### config.mk
export PLATFORM = asap7
export DESIGN_NAME = dhs_apb_mst_arbiter
export DESIGN_NICKNAME = d
export VERILOG_FILES = /design/src/rtl/dhs_apb_mst_arbiter.sv
export SDC_FILE = /design/constraint.sdc
export NUM_CORES = 1
export LEC_CHECK = 0
export ABC_AREA = 1
export BUFFER_PORTS_ARGS = -buffer_cell BUFx2_ASAP7_75t_R
export CAP_MARGIN = 30
export CORE_UTILIZATION = 45
export CORNER = TC
export CTS_CLUSTER_SIZE = 10
export DETAILED_ROUTE_END_ITERATION = 12
export GPL_ROUTABILITY_DRIVEN = 0
export PLACE_DENSITY = 0.76
export SYNTH_ARGS = -nofsm -noshare
export SYNTH_HDL_FRONTEND = slang
export SYNTH_SLANG_ARGS = --single-unit
### constraint.sdc
# times in ps, capacitances in fF
create_clock -name clk_i -period 295 [get_ports clk_i]
set_input_delay 59 -clock clk_i [delete_from_list [all_inputs] [get_ports clk_i]]
set_output_delay 59 -clock clk_i [all_outputs]
set_load 2 [all_outputs]
### src/rtl/dhs_apb_mst_arbiter.sv
// dhs_apb_mst_arbiter
//   Shares one APB master port between NUM_REQ requesters using round-robin
//   arbitration. Each requester presents one command over valid/ready. The
//   winner is run through APB SETUP/ACCESS, and the requester gets a one-cycle
//   response pulse carrying the read data and the error flag.
//
// Ports
//   clk_i, srst_i          clock, synchronous active-high reset
//   req_valid_i/ready_o    per-requester command handshake (ready only in IDLE)
//   req_write/addr/wdata/strb_i  packed per-requester command payloads
//   rsp_valid_o            one-cycle response pulse to the granted requester
//   rsp_rdata_o, rsp_err_o shared response payload, zero when no pulse
//   psel/penable/pwrite/paddr/pwdata/pstrb_o, pready/pslverr/prdata_i  APB
//
// Build option
//   DHS_APB_ARB_TIMEOUT_EN  ends ACCESS after TIMEOUT_CYC wait cycles and
//                           returns err=1, rdata=0.
module dhs_apb_mst_arbiter #(
  parameter int unsigned NUM_REQ     = 2,
  parameter int unsigned ADDR_W      = 32,
  parameter int unsigned DATA_W      = 32,
  parameter int unsigned TIMEOUT_CYC = 256
) (
  input  logic                          clk_i,
  input  logic                          srst_i,
  input  logic [NUM_REQ-1:0]            req_valid_i,
  output logic [NUM_REQ-1:0]            req_ready_o,
  input  logic [NUM_REQ-1:0]            req_write_i,
  input  logic [NUM_REQ*ADDR_W-1:0]     req_addr_i,
  input  logic [NUM_REQ*DATA_W-1:0]     req_wdata_i,
  input  logic [NUM_REQ*DATA_W/8-1:0]   req_strb_i,
  output logic [NUM_REQ-1:0]            rsp_valid_o,
  output logic [DATA_W-1:0]             rsp_rdata_o,
  output logic                          rsp_err_o,
  output logic                          psel_o,
  output logic                          penable_o,
  output logic                          pwrite_o,
  output logic [ADDR_W-1:0]             paddr_o,
  output logic [DATA_W-1:0]             pwdata_o,
  output logic [DATA_W/8-1:0]           pstrb_o,
  input  logic                          pready_i,
  input  logic                          pslverr_i,
  input  logic [DATA_W-1:0]             prdata_i
);

  localparam int unsigned STRB_W = DATA_W / 8;
  localparam int unsigned PTR_W  = (NUM_REQ > 1) ? $clog2(NUM_REQ) : 1;

  typedef enum logic [1:0] {IDLE, SETUP, ACCESS, RESP} state_e;

  state_e              state_q, state_d;
  logic [PTR_W-1:0]    ptr_q, ptr_d;
  logic [PTR_W-1:0]    gnt_q, gnt_d;
  logic                wr_q, wr_d;
  logic [ADDR_W-1:0]   addr_q, addr_d;
  logic [DATA_W-1:0]   wdata_q, wdata_d;
  logic [STRB_W-1:0]   strb_q, strb_d;
  logic [DATA_W-1:0]   rdata_q, rdata_d;
  logic                err_q, err_d;

`ifdef DHS_APB_ARB_TIMEOUT_EN
  localparam int unsigned CNT_W = $clog2(TIMEOUT_CYC + 1);
  logic [CNT_W-1:0]    cnt_q, cnt_d;
`endif

  logic                gnt_found;
  logic [PTR_W-1:0]    gnt_idx;

  // Round-robin search: first valid requester at or after the pointer.
  always_comb begin
    int unsigned idx;
    gnt_found = 1'b0;
    gnt_idx   = '0;
    idx       = 0;
    for (int unsigned i = 0; i < NUM_REQ; i++) begin
      idx = 32'(ptr_q) + i;
      if (idx >= NUM_REQ) idx = idx - NUM_REQ;
      if (!gnt_found && req_valid_i[PTR_W'(idx)]) begin
        gnt_found = 1'b1;
        gnt_idx   = PTR_W'(idx);
      end
    end
  end

  always_comb begin
    state_d     = state_q;
    ptr_d       = ptr_q;
    gnt_d       = gnt_q;
    wr_d        = wr_q;
    addr_d      = addr_q;
    wdata_d     = wdata_q;
    strb_d      = strb_q;
    rdata_d     = rdata_q;
    err_d       = err_q;
`ifdef DHS_APB_ARB_TIMEOUT_EN
    cnt_d       = cnt_q;
`endif
    req_ready_o = '0;
    rsp_valid_o = '0;
    rsp_rdata_o = '0;
    rsp_err_o   = 1'b0;
    psel_o      = 1'b0;
    penable_o   = 1'b0;
    pwrite_o    = 1'b0;
    paddr_o     = '0;
    pwdata_o    = '0;
    pstrb_o     = '0;

    unique case (state_q)
      IDLE: begin
        // Ready is held off during reset so every output reads zero.
        if (gnt_found && !srst_i) begin
          req_ready_o[gnt_idx] = 1'b1;
          gnt_d   = gnt_idx;
          wr_d    = req_write_i[gnt_idx];
          addr_d  = req_addr_i[gnt_idx*ADDR_W +: ADDR_W];
          wdata_d = req_wdata_i[gnt_idx*DATA_W +: DATA_W];
          strb_d  = req_write_i[gnt_idx] ? req_strb_i[gnt_idx*STRB_W +: STRB_W] : '0;
          state_d = SETUP;
        end
      end
      SETUP: begin
        psel_o   = 1'b1;
        pwrite_o = wr_q;
        paddr_o  = addr_q;
        pwdata_o = wdata_q;
        pstrb_o  = strb_q;
`ifdef DHS_APB_ARB_TIMEOUT_EN
        cnt_d    = '0;
`endif
        state_d  = ACCESS;
      end
      ACCESS: begin
        psel_o    = 1'b1;
        penable_o = 1'b1;
        pwrite_o  = wr_q;
        paddr_o   = addr_q;
        pwdata_o  = wdata_q;
        pstrb_o   = strb_q;
        if (pready_i) begin
          rdata_d = wr_q ? '0 : prdata_i;
          err_d   = pslverr_i;
          state_d = RESP;
        end
`ifdef DHS_APB_ARB_TIMEOUT_EN
        else begin
          cnt_d = cnt_q + 1'b1;
          if (cnt_q == CNT_W'(TIMEOUT_CYC - 1)) begin
            rdata_d = '0;
            err_d   = 1'b1;
            state_d = RESP;
          end
        end
`endif
      end
      RESP: begin
        rsp_valid_o[gnt_q] = 1'b1;
        rsp_rdata_o        = rdata_q;
        rsp_err_o          = err_q;
        ptr_d   = (32'(gnt_q) == NUM_REQ - 1) ? '0 : gnt_q + 1'b1;
        state_d = IDLE;
      end
      default: state_d = IDLE;
    endcase
  end

  always_ff @(posedge clk_i) begin
    if (srst_i) begin
      state_q <= IDLE;
      ptr_q   <= '0;
      gnt_q   <= '0;
      wr_q    <= 1'b0;
      addr_q  <= '0;
      wdata_q <= '0;
      strb_q  <= '0;
      rdata_q <= '0;
      err_q   <= 1'b0;
`ifdef DHS_APB_ARB_TIMEOUT_EN
      cnt_q   <= '0;
`endif
    end else begin
      state_q <= state_d;
      ptr_q   <= ptr_d;
      gnt_q   <= gnt_d;
      wr_q    <= wr_d;
      addr_q  <= addr_d;
      wdata_q <= wdata_d;
      strb_q  <= strb_d;
      rdata_q <= rdata_d;
      err_q   <= err_d;
`ifdef DHS_APB_ARB_TIMEOUT_EN
      cnt_q   <= cnt_d;
`endif
    end
  end

endmodule

==> results_dict.tcl, run 1 <==
set metrics [dict create \
    core_um2 193.3 \
    synth_area_um2 89.26 \
    grt_pass1_vias 7181 \
    drtPass1Iterations 3 \
    worst_slew_margin_rel_pct 34.35 \
    die-area_um2 258.7 \
    final_cell_mix "202 x BUFx2, 140 x NAND2x1, 134 x AO21x1" \
    antennaDiodeCount 0 \
    skew_ps 5.045 \
    wl_per_cell_um 2.067 \
    whs_path_depth 3 \
    avgSynthCellArea_um2 0.1185 \
    setup_slack_ps -38.13 \
    end_kind "output port" \
    yosysSeqAreaShare_pct 34.63 \
    grt_overflow 0 \
    postCtsHoldBufs 0 \
    finalCoreUtilization_pct 62.24 \
    max_cap_viol_count 0 \
    holdPathEnd "rdata_q[20]" \
    path_class "reg2out" \
    dieWidth_um 16.08 \
    hpwl_mm 1.644 \
    tightest_slew_ps 210.1 \
    clock_path_buffers 2 \
    drt_iter0_drc 173 \
    insertion_delay_ps 68 \
    rr_endpoint "wdata_q[18]" \
    io_pins 284 \
    crit_path_max_fanout 9 \
    worstSetupStartpoint "state_q[1]" \
    outcome "finished, violations left" \
    grt_pass1_wl_mm 3.641 \
    antenna_left 0 \
    synth_adder_area_share_pct 0 \
    p_leak_nw 119.0 \
    synth_cells 753 \
    cts_sinks 106 \
    layout_min_cycle_time_ps 333.1 \
    initial_core_util_pct 46.17 \
    syn_nets 929 \
    drc 0 \
    yosys_register_bits 106 \
    synth_compound_area_share_pct 26.90 \
    r2r_start "state_q[0]" \
    hold_path_class "in2reg" \
    synth_xor_area_share_pct 0 \
    violations "negative setup slack" \
    synth_warnings 1 \
    synth.distinct_cells 16 \
    fin_crit_sh_pct 112.9 \
    final_hold_viol_count 0 \
    vias 7496 \
    hp-start "prdata_i[20]" \
    setup_violations 106 \
    cp_data_required_time_ps 236 \
    clockRootBuffer "BUFx4" \
    synth_comb_area_leader "simple AND/OR/NAND/NOR gates" \
    die_h_um 16.08 \
    arrival_ps 274 \
    final_nets 1208 \
    grt_max_degree 71 \
    hold_ws_ps 21.45 \
    port_buffers 283 \
    numCtsBuffers 9 \
    final_common_cell "BUFx2" \
    slew_viol_final 0 \
    place_area_um2 110.5 \
    fmax_ghz 3.002 \
    totalWireLength_mm 2.354 \
    power_density_mw_per_mm2 9133 \
    cts_tree "built" \
    ir_drop_mv 2.853 \
    clk_pin_slew_worst_paths_ps 35 \
    areaGrowthSynthToFinish_pct 34.81 \
    critPathLaunchType "flip-flop" \
    total_power_mw 1.099 \
    viasPerCell 6.581 \
    reg2reg_setup_slack_ps 10 \
    grt_util_all_layers_pct 10.88 \
    rows 51 \
    rsz0062_at_grt "true" \
    synthSimpleGateAreaFrac_pct 31.74 \
    r2r_cells 5 \
    dp_slack_ps 21.44 \
    htreeDepth 3 \
    stdcell_area_um2 120.3 \
    drive_gt1_share_pct 39.44 \
]
## layout make-up
cell class                 count  area (um^2)
fill                        1063        73.00
multi-input combinational    567        53.57
sequential                   106        30.91
timing repair buffer         334        30.15
tap                          102        2.974
clock buffer                  10        1.035
clock inverter                 6        1.006
inverter                      14       0.6853
## report_power, final
group | internal [mW] | leakage, nW | switching [mW]
Sequential | 0.466 | 23.5 | 0.0239
Clock | 0.0742 | 1.91 | 0.156
Combinational | 0.176 | 93.6 | 0.203
Total | 0.716 | 119 | 0.383
## cell families after synthesis
family,Yosys count
buf+inv,81
flops,106
simple gates,323
compound gates,243
## worst max path at each step
stage / endpoint / slack (ps) / depth (start not counted)
detailed placement: addr_q[7] / 21 / 8
finish: pwrite_o / -38 / 6
global placement: req_ready_o[1] / 22 / 7
global route: pwrite_o / -52 / 7
floorplan: paddr_o[19] / 24 / 7
CTS: pwrite_o / -43 / 7
## through the flow
step / TNS, ps / instances
floorplan: 0 / 753
finish: -3573 / 1139
global route: -4943 / 1139
global placement: 0 / 1094
CTS: -3899 / 1130
detailed placement: 0 / 1094
## per-layer routing
layer / part of all wire [%] / wire length (um) / global-route usage, % / up-vias
M1: - / - / - / 3020
M2: 37 / 872 / 23.88 / 3790
M3: 43 / 1017 / 19.75 / 511
M4: 11 / 266 / 4.217 / 175
M5: 8.4 / 197 / 5.830 / 0
M6: 0 / 0 / 0 / 0
M7: 0 / 0 / 0 / -
## synthesized netlist by cell type
| master | n | area (um^2) |
|---|---|---|
| AOI21x1 | 70 | 8.165 |
| DFFHQNx1 | 106 | 30.91 |
| AOI211x1 | 1 | 0.1750 |
| AND2x2 | 4 | 0.3499 |
| AND3x1 | 35 | 3.062 |
| NOR2x1 | 140 | 12.25 |
| OA21x2 | 33 | 3.368 |
| OAI21x1 | 5 | 0.5832 |
| BUFx3 | 7 | 0.6124 |
| AO21x1 | 134 | 11.72 |
| NAND2x1 | 143 | 12.51 |
| NAND3x1 | 1 | 0.1604 |
| BUFx4f | 9 | 1.050 |
| BUFx2 | 51 | 3.718 |
| INVx1 | 13 | 0.5686 |
| INVx2 | 1 | 0.05832 |
## flip-flops by register name (all words and copies together) (netlist names)
signal   cells
rdata_q     32
addr_q      32
ptr_q        1
err_q        1
state_q      2
wr_q         1
strb_q       4
wdata_q     32
gnt_q        1
## repair_timing
action / 4_1_cts / 5_1_grt
gates cloned: 12 / 0
resized for setup: 143 / 11
setup buffers: 8 / 9
pin swaps: 2 / 2
endpoints found under the setup margin: 106 / 106
hold endpoints to repair: 0 / 0
## critical path, stage by stage, from the launching register on
cell and delay (ps):
DFFHQNx1 70, NOR2x1 25, INVx2 15, AND2x6 33
BUFx12f 23, NOR2x1 11, BUFx3 25
(Power assumes the default switching activity.)
==> run 2: changes to the inputs <==
==> constraint.sdc (replaced) <==
# times in ps, capacitances in fF
create_clock -name clk_i -period 320 [get_ports clk_i]
set_input_delay 64 -clock clk_i [delete_from_list [all_inputs] [get_ports clk_i]]
set_output_delay 64 -clock clk_i [all_outputs]
set_load 2 [all_outputs]
==> results_dict.tcl, run 2 (synthesized netlist as in run 1, its figures left out) <==
set metrics [dict create \
    outcome "finished, violations left" \
    violations "negative setup slack" \
    dieWidth_um 16.08 \
    intPower_mw 0.7438 \
    arrival_ps 278 \
    cts_tree "built" \
    place_area_um2 110.1 \
    die-area_um2 258.7 \
    setup_violations 104 \
    end_kind "output port" \
    setup_slack_ps -22.07 \
    dp_cells 1093 \
    crit_path_max_fanout 6 \
    numCtsBuffers 9 \
    cts_sinks 106 \
    vias 7393 \
    die_h_um 16.08 \
    tightest_slew_ps 218.0 \
    viasPerCell 6.566 \
    power.switching_mw 0.3676 \
    clock_path_buffers 2 \
    totalWireLength_mm 2.358 \
    fin_crit_sh_pct 106.9 \
    final_nets 1195 \
    clockPowerShare_pct 27.6 \
    whs_path_depth 3 \
    clockRootBuffer "BUFx4" \
    comb_power_share_pct 31.7 \
    worstSetupStartpoint "state_q[0]" \
    worst_slew_margin_rel_pct 31.88 \
    areaGrowthSynthToFinish_pct 35.79 \
    hold_path_class "in2reg" \
    grt_util_all_layers_pct 10.92 \
    htreeDepth 3 \
    fillers 1050 \
    p_leak_nw 118.6 \
    hp-start "prdata_i[18]" \
    cpMaxStageDelayCell "DFFHQNx1" \
    skew_ps 5.183 \
    ir_drop_mv 2.856 \
    insertion_delay_ps 69 \
    rsz0062_at_grt "true" \
    cp_cell_sequence "INVx2, NOR2x1, INVx2, AND2x6, BUFx12f, NOR2x2, BUFx6f" \
    port_buffers 283 \
    stdcell_count 1126 \
    core_um2 193.3 \
    stdcell_area_um2 121.2 \
    power_density_mw_per_mm2 9171 \
    slew_viol_final 0 \
    antennaDiodeCount 0 \
    clk_pin_slew_worst_paths_ps 35 \
    initial_core_util_pct 46.17 \
    finalCoreUtilization_pct 62.69 \
    top_regs "addr_q: 32 flops, rdata_q: 32 flops, wdata_q: 32 flops" \
    hpwl_mm 1.641 \
    switching_share_pct 33.07 \
    layout_min_cycle_time_ps 342.1 \
    cpMostUsedCell "INVx2" \
    wl_per_cell_um 2.094 \
    p_seq_share_pct 40.7 \
    final_common_cell "BUFx2" \
    grt_pass1_vias 7062 \
    grt_max_degree 69 \
    rows 51 \
    drtPass1Iterations 3 \
    io_pins 284 \
    antenna_left 0 \
    cp_data_required_time_ps 256 \
    path_class "reg2out" \
    grt_overflow 0 \
    r2r_start "state_q[0]" \
    r2r_cells 8 \
    max_cap_viol_count 0 \
    postCtsHoldBufs 0 \
    grt_pass1_wl_mm 3.642 \
    final_hold_viol_count 0 \
    fmax_ghz 2.923 \
    final_cell_mix "223 x BUFx2, 140 x NAND2x1, 134 x AO21x1" \
    critPathLaunchType "flip-flop" \
    drt_iter0_drc 126 \
    drc 0 \
    drive_gt1_share_pct 40.14 \
    max_stage_delay_ps 62 \
]
[run 2: repair_timing]
item,CTS,global route
setup buffers,7,1
resized for setup,137,20
gates cloned,9,0
pin swaps,1,0
endpoints found under the setup margin,105,105
[run 2: power by group through the flow]
stage | Clock (mW) | Combinational [mW] | Sequential, mW
after floorplan | 0 | 0.215 | 0.464
after global placement | 0 | 0.279 | 0.468
after detailed placement | 0 | 0.280 | 0.468
after CTS | 0.310 | 0.346 | 0.453
after global routing | 0.322 | 0.368 | 0.454
final | 0.307 | 0.352 | 0.453
[run 2: final cells by class]
cell class / instances / area [um^2] / share of cell area [%]
Multi-Input combinational cell: 567 / 54.47 / 44.94
Sequential cell: 106 / 30.91 / 25.50
Timing Repair Buffer: 321 / 28.81 / 23.77
Tap cell: 102 / 2.974 / 2.454
Clock buffer: 12 / 2.231 / 1.840
Clock inverter: 4 / 1.123 / 0.9263
Inverter: 14 / 0.6853 / 0.5654
[run 2: through the flow]
step / power, mW / setup WS, ps / TNS [ps] / hold slack (ps)
floorplan: 0.6798 / 43.50 / 0 / 62.16
global placement: 0.7467 / 30.08 / 0 / 66.50
detailed placement: 0.7475 / 23.58 / 0 / 65.99
CTS: 1.109 / -21.38 / -1678 / 24.49
global route: 1.144 / -35.16 / -3001 / 20.44
finish: 1.112 / -22.07 / -1654 / 26.61
[run 2: path summary, 6_finish.rpt]
check	slack, ps	endpoint
worst max-delay path	-22	paddr_o[5]
worst min-delay path	27	rdata_q[18]
worst max register to register	30	wdata_q[20]
worst min register to register	68	addr_q[27]
[run 2: critical path, delay by kind of cell, from the launching register on]
kind                   cells  cell delay (ps)
buffers and inverters      4               74
and+or+nand+nor            3               63
DFF                        1               62
[run 2: metal layers]
metal / wire length [um] / share of wire [%] / GRT usage [%] / vias up
M7: 0 / 0 / 0 / -
M6: 0 / 0 / 0 / 0
M5: 202 / 8.6 / 6.111 / 0
M4: 263 / 11 / 4.367 / 166
M3: 1004 / 43 / 18.80 / 488
M2: 888 / 38 / 24.79 / 3745
M1: - / - / - / 2994
